**src/rtl/bpsk_frame_modulator.sv**
```systemverilog
// BPSK frame modulator: guard / LSB-first BPSK payload / guard, one DA sample per clock.
// Outputs are registered from next-state values so each sample lines up with its state.
module bpsk_frame_modulator #(
    parameter int unsigned SPB        = 90,
    parameter int unsigned GUARD      = 720,
    parameter logic [7:0]  IDLE_LEVEL = 8'h7f
) (
    input  logic       clock,
    input  logic       resetN,
    input  logic [7:0] in_data,
    input  logic       in_valid,
    input  logic       in_last,
    output logic       in_ready,
    output logic [7:0] tx_da,
    output logic       tx_sync_out,
    output logic       busy,
    output logic       underrun
);
    localparam int unsigned GCW = $clog2(GUARD);
    localparam int unsigned SCW = $clog2(SPB);
    localparam logic [GCW-1:0] G_LAST = GCW'(GUARD - 1);
    localparam logic [SCW-1:0] S_LAST = SCW'(SPB - 1);

    typedef enum logic [1:0] {IDLE, LEAD, DATA, TAIL} state_t;

    state_t         state_q, state_d;
    logic [GCW-1:0] gcnt_q, gcnt_d;
    logic [SCW-1:0] samp_q, samp_d;
    logic [2:0]     phase_q, phase_d;
    logic [2:0]     bit_q, bit_d;
    logic [7:0]     sh_q, sh_d;
    logic           sh_last_q, sh_last_d;
    logic [7:0]     hold_q, hold_d;
    logic           hold_last_q, hold_last_d;
    logic           hold_full_q, hold_full_d;
    logic [7:0]     da_q, da_d;
    logic           sync_q, sync_d;
    logic           busy_q, busy_d;
    logic           und_q, und_d;
    logic           drain;
    logic           accept;

    function automatic logic [7:0] bpsk(input logic b, input logic [2:0] ph);
        logic [7:0] v;
        unique case (ph)
            3'd0, 3'd3: v = 8'h7f;
            3'd1, 3'd2: v = b ? 8'h93 : 8'h6d;
            default:    v = b ? 8'h6d : 8'h93;
        endcase
        return v;
    endfunction

    assign accept = in_valid && !hold_full_q;

    always_comb begin
        state_d   = state_q;
        gcnt_d    = gcnt_q;
        samp_d    = samp_q;
        phase_d   = phase_q;
        bit_d     = bit_q;
        sh_d      = sh_q;
        sh_last_d = sh_last_q;
        drain     = 1'b0;
        unique case (state_q)
            IDLE: begin
                if (hold_full_q) begin
                    state_d = LEAD;
                    gcnt_d  = '0;
                    drain   = 1'b1;
                end
            end
            LEAD: begin
                if (gcnt_q == G_LAST) begin
                    state_d = DATA;
                    samp_d  = '0;
                    phase_d = '0;
                    bit_d   = '0;
                end else begin
                    gcnt_d = gcnt_q + GCW'(1);
                end
            end
            DATA: begin
                phase_d = (phase_q == 3'd5) ? 3'd0 : phase_q + 3'd1;
                if (samp_q == S_LAST) begin
                    samp_d = '0;
                    bit_d  = bit_q + 3'd1;
                    // SPB is a multiple of 6, so phase is already back at 0 here
                    if (bit_q == 3'd7) begin
                        if (!sh_last_q && hold_full_q) begin
                            drain = 1'b1;
                        end else begin
                            state_d = TAIL;
                            gcnt_d  = '0;
                        end
                    end
                end else begin
                    samp_d = samp_q + SCW'(1);
                end
            end
            default: begin
                if (gcnt_q == G_LAST) begin
                    state_d = IDLE;
                end else begin
                    gcnt_d = gcnt_q + GCW'(1);
                end
            end
        endcase

        hold_d      = hold_q;
        hold_last_d = hold_last_q;
        hold_full_d = hold_full_q;
        if (drain) begin
            sh_d        = hold_q;
            sh_last_d   = hold_last_q;
            hold_full_d = 1'b0;
        end
        if (accept) begin
            hold_d      = in_data;
            hold_last_d = in_last;
            hold_full_d = 1'b1;
        end

        busy_d = (state_d != IDLE);
        sync_d = (state_d == DATA) || (state_d == LEAD && gcnt_d == G_LAST);
        da_d   = (state_d == DATA) ? bpsk(sh_d[bit_d], phase_d) : IDLE_LEVEL;
        // flags the final sample of a byte that has no successor to hand over to
        und_d  = (state_d == DATA) && (bit_d == 3'd7) && (samp_d == S_LAST)
                 && !sh_last_d && !hold_full_d;
    end

    always_ff @(posedge clock or negedge resetN) begin
        if (!resetN) begin
            state_q     <= IDLE;
            gcnt_q      <= '0;
            samp_q      <= '0;
            phase_q     <= '0;
            bit_q       <= '0;
            sh_q        <= '0;
            sh_last_q   <= 1'b0;
            hold_q      <= '0;
            hold_last_q <= 1'b0;
            hold_full_q <= 1'b0;
            da_q        <= IDLE_LEVEL;
            sync_q      <= 1'b0;
            busy_q      <= 1'b0;
            und_q       <= 1'b0;
        end else begin
            state_q     <= state_d;
            gcnt_q      <= gcnt_d;
            samp_q      <= samp_d;
            phase_q     <= phase_d;
            bit_q       <= bit_d;
            sh_q        <= sh_d;
            sh_last_q   <= sh_last_d;
            hold_q      <= hold_d;
            hold_last_q <= hold_last_d;
            hold_full_q <= hold_full_d;
            da_q        <= da_d;
            sync_q      <= sync_d;
            busy_q      <= busy_d;
            und_q       <= und_d;
        end
    end

    assign in_ready    = !hold_full_q;
    assign tx_da       = da_q;
    assign tx_sync_out = sync_q;
    assign busy        = busy_q;
    assign underrun    = und_q;

endmodule
```
**config.mk**
```make
export PLATFORM = asap7
export DESIGN_NAME = bpsk_frame_modulator
export DESIGN_NICKNAME = d
export VERILOG_FILES = /design/src/rtl/bpsk_frame_modulator.sv
export SDC_FILE = /design/constraint.sdc
export NUM_CORES = 1
export LEC_CHECK = 0
export ABC_CLOCK_PERIOD_IN_PS = 380
export BUFFER_PORTS_ARGS = -buffer_cell BUFx2_ASAP7_75t_R
export CORE_MARGIN = 1.5
export CORE_UTILIZATION = 25
export CORNER = TC
export DETAILED_ROUTE_END_ITERATION = 8
export PLACE_DENSITY = 0.43
export SETUP_SLACK_MARGIN = 10.0
export SYNTH_ARGS = -nofsm -noshare
export SYNTH_HDL_FRONTEND = slang
export SYNTH_SLANG_ARGS = --single-unit
```
**constraint.sdc**
```tcl
# times in ps, capacitances in fF
create_clock -name clock -period 380 [get_ports clock]
set_input_delay 0 -clock clock [delete_from_list [all_inputs] [get_ports clock]]
set_output_delay 0 -clock clock [all_outputs]
set_load 3 [all_outputs]
```
-- After elaboration in Yosys (flattened, before gate mapping)
Index checks and enable logic that the tools add are counted.
W data, S select, Z words.
- bits in writable memories: 0
- latch bits: 0
- memory bits (read-only): 0
- output and inout bits: 12
- input port bits: 12
- register bits: 55
- memories: 0
- equality and inequality tests: 14
- order comparisons: 1
- bitwise operators: 0
- div/mod/pow operators: 0
- add/subtract/negate cells: 4
- reduce and logical (&&, ||, !) cells: 17
- multipliers: 0
- shift-type cells: 0
- mux-type cells: 37
- operator list (kind ; count):
    $mux W10 ; 5
    $mux W8 ; 4
    $eq A10 B10 Y1 const B ; 2
    $pmux W10 S2 ; 1
    $pmux W8 S2 ; 1
    $eq A7 B7 Y1 const B ; 2
    $mux W7 ; 2
    $pmux W7 S2 ; 1
    $mux W2 ; 6
    $mux W3 ; 4
    $pmux W3 S2 ; 2
    $add A10 B1 Y10 const B ; 1
    $eq A3 B3 Y1 const B ; 3
    $mux W1 ; 8
    $add A7 B1 Y7 const B ; 1
    $logic_and A1 B1 Y1 ; 7
    $add A3 B1 Y3 const B ; 2
    $eq A3 B2 Y1 const B ; 2
    $pmux W2 S3 ; 1
    $eq A2 B1 Y1 const B ; 2
    $eq A2 B2 Y1 const B ; 2
    $logic_not A1 Y1 ; 4
    $lt A3 B4 Y1 const B ; 1
    $reduce_or A2 Y1 ; 2
    7 further kinds ; 7

-- Depth between registers and ports, before layout
Gate-level depths: netlist of run 1.
- depth after elaboration: 12
- mapped depth: 10

-- Least setup slack after synthesis of run 1
No wires, ideal clock.
- kind: flip-flop to flip-flop
- from: register hold_full_q
- to: register da_q[4] (netlist: tx_da[4])
- library setup time: 18.8 ps
- cell stages (with the launch flop): 10
- data required time: 361.2 ps
- data arrival time: 350.7 ps
- slack: 10.5 ps
- cells stage by stage: DFFASRHQNx1 > INVx1 > AND5x1 > AO32x1 > BUFx2 > NAND2x1 > AND3x1 > OA33x2 > NAND2x1 > OA21x2
- word-level cells in the longest chain between the ends: 11
- ends and longest elaborated chain (what ; line ; source):
    from (decl) ; 35 ; logic hold_full_q, hold_full_d;
    from (signal assigned) ; 157 ; hold_full_q <= hold_full_d;
    $logic_and A1 B1 Y1 ; 89 ; if (!sh_last_q && hold_full_q) begin
    $mux W1 ; 89 ;
    $mux W1 ; 88 ; if (bit_q == 3'd7) begin
    $mux W1 ; 84 ; if (samp_q == S_LAST) begin
    $pmux W1 S2 ; 64 ; unique case (state_q)
    $mux W8 ; 112 ; if (drain) begin
    $bmux W1 S3 ; 125 ; da_d = (state_d == DATA) ? bpsk(sh_d[bit_d], phase_d) : IDLE_LEVEL;
    $mux W1 (not written as such) ; 125 ;
    $mux W8, on equally long branches ; 48, 47 ;
    $pmux W8 S2 ; 45 ; unique case (ph)
    $mux W8 (*) ; 125 ;
    to (signal assigned) ; 143 ; da_q <= IDLE_LEVEL;
    to (signal assigned) ; 158 ; da_q <= da_d;
    to (decl) ; 36 ; logic [7:0] da_q, da_d;
Mark *: on every way between the ends. The rest lies on a longest branch, timed or not. The select of a mux whose other input is x is not followed.
A chain may end at the register's enable or synchronous reset.

-- Worst setup path after layout of run 1
- from: register samp_q[2]
- to: register da_q[6] (netlist: tx_da[6])
- word-level cells in the longest chain between the ends: 9
- ends and longest elaborated chain (what ; line ; source):
    from (decl) ; 28 ; logic [SCW-1:0] samp_q, samp_d;
    from (signal assigned) ; 150 ; samp_q <= samp_d;
    $eq A7 B7 Y1 (*) ; 84 ;
    $mux W1 ; 84 ;
    $pmux W1 S2 ; 64 ;
    $mux W8 ; 112 ;
    $bmux W1 S3 ; 125 ;
    $mux W1 (not written as such) ; 125 ;
    $mux W8, on equally long branches ; 48, 47 ;
    $pmux W8 S2 ; 45 ;
    $mux W8 (*) ; 125 ;
Marks and branches as above.

==> results_dict.tcl, run 1 <==
set metrics [dict create \
    synth-seq-area-share_pct 44.5 \
    worstReg2RegEnd "tx_da[6]$_DFF_PN1_" \
    clk_pin_slew_ps 29 \
    cts.path.max_buffers 2 \
    syn2layout_area_growth_pct 27.8 \
    power_switching_w 0.0000786 \
    grt_max_degree 51 \
    r2r-start "samp_q[2]$_DFF_PN0_" \
    drv_slew 0 \
    path_class "reg2reg" \
    layout-drive-gt1-share_pct 37.8 \
    post_drt_wl_per_cell_um 1.75 \
    worst_setup_path_end_kind "flop" \
    critPathArrivalTime_ps 406 \
    syn_area_sq_um 42.6 \
    cp_num_buf_inv 1 \
    clkSinkCount 50 \
    startpoint_type "flop" \
    finalHoldViolCount 0 \
    maxCapViolCount 0 \
    cts_root_buf "BUFx4" \
    drc 0 \
    seqPwrFrac_pct 51.7 \
    dp_hpwl_um 657 \
    cp_max_fo 5 \
    yosys_warnings 1 \
    finalSetupViolations 0 \
    fin_util_pct 33.0 \
    r2r_setup_slack_ps 18 \
    leakagePower_nw 46.9 \
    avgSynthCellArea_sq_um 0.140 \
    worst_ir_drop_vdd_mv 1.61 \
    die_area_sq_um 258 \
    clock.fmax_mhz 2760 \
    worstMarginPinSlew_ps 239 \
    fin_crit_sh_pct 95.3 \
    cp.required_ps 424 \
    path_cells "INVx1 -> OR5x1 -> OR4x1 -> AO221x2 -> OR3x1 -> OA33x2 -> NAND2x2 -> OA21x2" \
    slowest_delay_ps 64 \
    cts_buffers 5 \
    dr.pass1.iters 3 \
    placementRows 47 \
    dr_total_vias 3255 \
    antenna_cells 0 \
    start_util_pct 25.8 \
    clk_latency_ps 60 \
    crit_family "simple AND/OR/NAND/NOR gates" \
    place_congestion 0.548 \
    combinationalPowerShare_pct 17.1 \
    status "completed" \
    syn_inst 304 \
    r2r.worst_path.cells 8 \
    ys_seq_elements 50 \
    pwr-share-clk_pct 31.2 \
    n_fill_cell 795 \
    pin_count 24 \
    ys_types 36 \
    die_height_um 16.1 \
    internal-power_w 0.000180 \
    period_needed_ps 362 \
    cts_tree "built" \
    gr-usage-all-layers_pct 4.35 \
    rsz0062_at_grt "true" \
    h-tree-depth 2 \
    routed_wl_um 922 \
    whs_ps 0.439 \
    port_buffers 22 \
    grt_pass1_wl_um 1460 \
    nets 445 \
    slew_headroom_pct 25.3 \
    worst_path_max_delay_cell "DFFASRHQNx1" \
    vias_per_cell 6.16 \
    grt_remaining_overflow 0 \
    power_density_mw_per_mm2 4750 \
    grt_pass1_vias 2945 \
    die_w_um 16.1 \
    switching_share_pct 30.4 \
    dr.first_iter.drc_count 57 \
    core_area_sq_um 165 \
    antenna_left 0 \
    fin_setup_tns_ps 0 \
    skew_ps 3.77 \
    hp-class "in2async" \
]
## what timing repair did
action                                 in CTS  in global routing
setup buffers                               6                  7
resized for setup                           1                  2
hold buffers                               31                  0
endpoints found under the hold margin      59                  0
pin swaps                                   1                  2
setup endpoints to repair                   4                  3
## power groups by stage
| stage | clock [W] | sequential (W) | combinational [W] |
|---|---|---|---|
| final | 0.0000807 | 0.000134 | 0.0000443 |
| after global routing | 0.0000899 | 0.000134 | 0.0000469 |
| after CTS | 0.0000845 | 0.000134 | 0.0000442 |
| after detailed placement | 0 | 0.000138 | 0.0000308 |
| after global placement | 0 | 0.000137 | 0.0000307 |
| after floorplan | 0 | 0.000137 | 0.0000232 |
## layout by cell type (no fill, tap or decap), drive strengths merged
master / netlist / layout
AND2: 15 / 15
AND3: 16 / 16
AND4: 7 / 7
AND5: 7 / 7
AO21: 21 / 21
AO22: 3 / 3
AO221: 2 / 2
AO31: 1 / 1
AO32: 8 / 8
AO33: 1 / 1
AOI21: 3 / 3
AOI211: 1 / 1
AOI221: 1 / 1
BUF: 15 / 93
DFFASRHQN: 50 / 50
INV: 31 / 33
NAND2: 35 / 35
NOR2: 12 / 12
OA21: 24 / 24
OA31: 1 / 1
OA33: 2 / 2
OAI21: 13 / 13
OAI22: 1 / 1
OR2: 6 / 6
OR3: 13 / 13
OR4: 7 / 7
OR5: 3 / 3
TIEHI: 1 / 51
XNOR2: 4 / 4
## cell families (layout without fill, tap and decap cells)
family / after synthesis / after routing / share of synthesized area [%]
AO/OA/AOI/OAI: 82 / 82 / 21.7
buffers and inverters: 46 / 126 / 6.05
XOR/XNOR: 4 / 4 / 1.50
flip-flops: 50 / 50 / 44.5
AND/OR/NAND/NOR: 121 / 121 / 26.2
other: 1 / 51 / 0.103
## cell type report
type	instances	area (sq um)	share of cell area, %
Tap cell	94	2.74	5.03
Clock buffer	6	0.583	1.07
Timing Repair Buffer	87	6.90	12.7
Clock inverter	2	0.160	0.294
Multi-Input combinational cell	207	21.5	39.4
Inverter	31	1.46	2.68
Sequential cell	50	19.0	34.8
Tie cell	51	2.23	4.09
## per-stage QoR
stage,setup slack (ps),instance area (sq um),power [W],cells
after floorplan,10.5,44.8,0.000160,354
after global placement,6.27,49.9,0.000168,476
after detailed placement,3.35,49.9,0.000168,476
after CTS,12.3,53.6,0.000262,521
after global routing,8.09,54.5,0.000271,528
final,17.8,54.5,0.000259,528
## cell usage after synthesis, drive strengths merged
cell type,number,area (sq um)
AOI21,3,0.350
AOI221,1,0.204
AND2,15,1.31
OR5,3,0.350
NOR2,12,1.05
AND3,16,1.40
OA21,24,2.45
XNOR2,4,0.642
AO31,1,0.233
OR3,13,1.15
INV,31,1.46
AO22,3,0.394
AO32,8,0.933
NAND2,35,3.12
OAI21,13,1.52
OA31,1,0.219
TIEHI,1,0.0437
OAI22,1,0.146
AO21,21,1.87
AO33,1,0.146
AND5,7,0.816
DFFASRHQN,50,19.0
OR4,7,0.729
BUF,15,1.12
AO221,2,0.321
AOI211,1,0.175
OA33,2,0.292
AND4,7,0.714
OR2,6,0.525
## worst register-to-register path: stages, from the launching register on
cell         delay [ps]
DFFASRHQNx1          64
INVx1                15
OR5x1                62
OR4x1                43
AO221x2              42
OR3x1                30
OA33x2               46
NAND2x2              19
OA21x2               24
## registers in the layout, indices dropped and copies added, names as in the netlist, 2 cells and up
name     flops
samp_q       7
sh_q         8
gcnt_q      10
hold_q       8
bit_q        3
phase_q      3
state_q      2
tx_da        3
## layer usage
metal | GRT usage [%] | vias up | wire length [um]
M1 | - | 1278 | -
M2 | 9.86 | 1846 | 390
M3 | 8.59 | 105 | 456
M4 | 1.28 | 26 | 49
M5 | 1.46 | 0 | 26
M6 | 0 | 0 | 0
M7 | 0 | - | 0
## how the worst max path moves through the flow
stage	from	cells after the start	to	slack (ps)
final	samp_q[2]$_DFF_PN0_	8	tx_da[6]$_DFF_PN1_	18
after global placement	samp_q[1]$_DFF_PN0_	8	tx_da[6]$_DFF_PN1_	6
after global routing	samp_q[2]$_DFF_PN0_	9	tx_da[6]$_DFF_PN1_	8
after floorplan	hold_full_q$_DFF_PN0_	9	tx_da[4]$_DFF_PN1_	10
after CTS	gcnt_q[9]$_DFF_PN0_	9	tx_da[6]$_DFF_PN1_	12
after detailed placement	samp_q[1]$_DFF_PN0_	8	tx_da[6]$_DFF_PN1_	3
No activity file was read; power rests on OpenSTA's default activity.
==> run 2, diff against run 1 <==
--- a/config.mk
+++ b/config.mk
@@ -8,10 +8,10 @@
 export ABC_CLOCK_PERIOD_IN_PS = 380
 export BUFFER_PORTS_ARGS = -buffer_cell BUFx2_ASAP7_75t_R
 export CORE_MARGIN = 1.5
-export CORE_UTILIZATION = 25
+export CORE_UTILIZATION = 55
 export CORNER = TC
 export DETAILED_ROUTE_END_ITERATION = 8
-export PLACE_DENSITY = 0.43
+export PLACE_DENSITY = 0.77
 export SETUP_SLACK_MARGIN = 10.0
 export SYNTH_ARGS = -nofsm -noshare
 export SYNTH_HDL_FRONTEND = slang
==> run 2 against run 1 <==
Against the previous run: clock skew grew 4.0 ps; combinational power is 3% higher; fmax decreased by 0.88%; critical endpoint is now tx_da[4]$_DFF_PN1_; clock power decreased by 8.2%; core utilization rose by 37 points; hold slack improved by 4.2 ps.
==> results_dict.tcl, run 2 (synthesis gave the netlist of run 1 again) <==
set metrics [dict create \
    start_util_pct 56.4 \
    die_height_um 11.8 \
    critPathArrivalTime_ps 407 \
    nets 439 \
    skew_ps 7.79 \
    grt_max_degree 51 \
    worstHoldStart "in_data[4]" \
    hp-class "in2reg" \
    r2r_setup_slack_ps 15 \
    cp_max_fo 4 \
    clk_latency_ps 59 \
    fin_crit_sh_pct 96.2 \
    finalHoldViolCount 0 \
    r2r-start "gcnt_q[9]$_DFF_PN0_" \
    whs_path_depth 5 \
    grt_remaining_overflow 0 \
    clock.fmax_mhz 2740 \
    worst_path_max_delay_cell "DFFASRHQNx1" \
    die_area_sq_um 139 \
    cp_num_buf_inv 2 \
    drv_slew 0 \
    slowest_delay_ps 78 \
    setup_slack_ps 14.5 \
    top_register "gcnt_q" \
    routed_wl_um 845 \
    rsz0062_at_grt "true" \
    core_area_sq_um 75.6 \
    path_class "reg2reg" \
    dp_hpwl_um 604 \
    path_cells "INVx1 -> AND4x1 -> AND5x1 -> AO221x2 -> INVx3 -> OR3x1 -> OA33x2 -> NAND2x2 -> OA21x2" \
    syn2layout_area_growth_pct 23.9 \
    antenna_left 0 \
    grt_pass1_wl_um 1420 \
    place_congestion 0.535 \
    finalSetupViolations 0 \
    cts_root_buf "BUFx2" \
    worst_setup_path_end_kind "flop" \
    top_regs "gcnt_q: 10 flops, hold_q: 8 flops, sh_q: 8 flops" \
    cp.required_ps 421 \
    die_w_um 11.8 \
    worst_ir_drop_vdd_mv 2.04 \
    antenna_cells 0 \
    worstReg2RegEnd "tx_da[4]$_DFF_PN1_" \
    r2r.worst_path.cells 9 \
    grt_pass1_vias 3118 \
    worstMarginPinSlew_ps 235 \
    maxCapViolCount 0 \
    clk_pin_slew_ps 49 \
    place_ws_ps 15.5 \
    layout-drive-gt1-share_pct 36.7 \
    dr_total_vias 3299 \
    layout_common_cells "BUFx2 (59), TIEHIx1 (51), DFFASRHQNx1 (50)" \
    clkSinkCount 50 \
    cts.path.max_buffers 2 \
    leakagePower_nw 45.3 \
    drc 0 \
    period_needed_ps 365 \
    slew_headroom_pct 26.5 \
    port_buffers 22 \
    fin_setup_tns_ps 0 \
    post_drt_wl_per_cell_um 1.72 \
    status "completed" \
    fin_util_pct 69.9 \
    dr.first_iter.drc_count 93 \
    dr.pass1.iters 4 \
    startpoint_type "flop" \
    crit_family "simple AND/OR/NAND/NOR gates" \
    h-tree-depth 2 \
    mostFrequentLayoutCell "BUFx2" \
    worstHoldEndpoint "hold_q[4]$_DFFE_PN0P_" \
    power_density_mw_per_mm2 4780 \
    cts_buffers 5 \
    cts_tree "built" \
    largest_reg_flops 10 \
    gr-usage-all-layers_pct 7.68 \
    placementRows 32 \
    vias_per_cell 6.71 \
    pin_count 24 \
]
run 2: how the worst max path moves through the flow:
| stage | from | to | slack [ps] | cells past startpoint |
|---|---|---|---|---|
| after global placement | samp_q[1]$_DFF_PN0_ | tx_da[6]$_DFF_PN1_ | 23 | 8 |
| after detailed placement | samp_q[6]$_DFF_PN0_ | tx_da[4]$_DFF_PN1_ | 16 | 9 |
| after floorplan | hold_full_q$_DFF_PN0_ | tx_da[4]$_DFF_PN1_ | 10 | 9 |
| final | gcnt_q[9]$_DFF_PN0_ | tx_da[4]$_DFF_PN1_ | 15 | 9 |
| after CTS | samp_q[2]$_DFF_PN0_ | tx_da[4]$_DFF_PN1_ | 12 | 8 |
| after global routing | gcnt_q[9]$_DFF_PN0_ | tx_da[7]$_DFF_PN0_ | 7 | 10 |
run 2: power by group:
part	switching [W]	leakage, nW	total [W]	internal [W]
clock network	0.0000496	0.733	0.0000741	0.0000245
registers	0.00000842	8.55	0.000133	0.000124
logic	0.0000196	36.0	0.0000456	0.0000259
run 2: metrics by stage:
stage,hold WS (ps),power [W],cell area (sq um),instances
floorplan,-26.7,0.000160,44.8,354
global placement,27.1,0.000167,49.0,445
detailed placement,27.3,0.000168,49.0,445
CTS,0.395,0.000253,52.5,489
global route,0.408,0.000260,52.8,492
finish,4.61,0.000253,52.8,492
run 2: worst min-delay path, stage by stage:
cell	delay, ps
BUFx2	15
BUFx2	17
BUFx2	17
OA21x2	22
BUFx2	17
run 2: metal layers:
metal	GRT usage [%]	routed length, um	vias to the layer above
M7	0	0	-
M6	0	0	0
M5	1.73	23	0
M4	1.74	73	35
M3	17.3	465	207
M2	16.2	283	1791
M1	-	-	1266
run 2: timing repair:
| item | CTS | global route |
|---|---|---|
| setup buffers | 5 | 2 |
| setup endpoints to repair | 2 | 2 |
| resized for setup | 1 | 1 |
| pin swaps | 0 | 1 |
| hold buffers | 31 | 1 |
| hold endpoints to repair | 59 | 1 |
run 2: final cells by class:
| type | count | area [sq um] |
|---|---|---|
| Tap cell | 64 | 1.87 |
| Multi-Input combinational cell | 207 | 21.3 |
| Tie cell | 51 | 2.23 |
| Fill cell | 384 | 22.7 |
| Sequential cell | 50 | 19.0 |
| Inverter | 31 | 1.46 |
| Clock inverter | 2 | 0.146 |
| Clock buffer | 6 | 0.539 |
| Timing Repair Buffer | 81 | 6.36 |
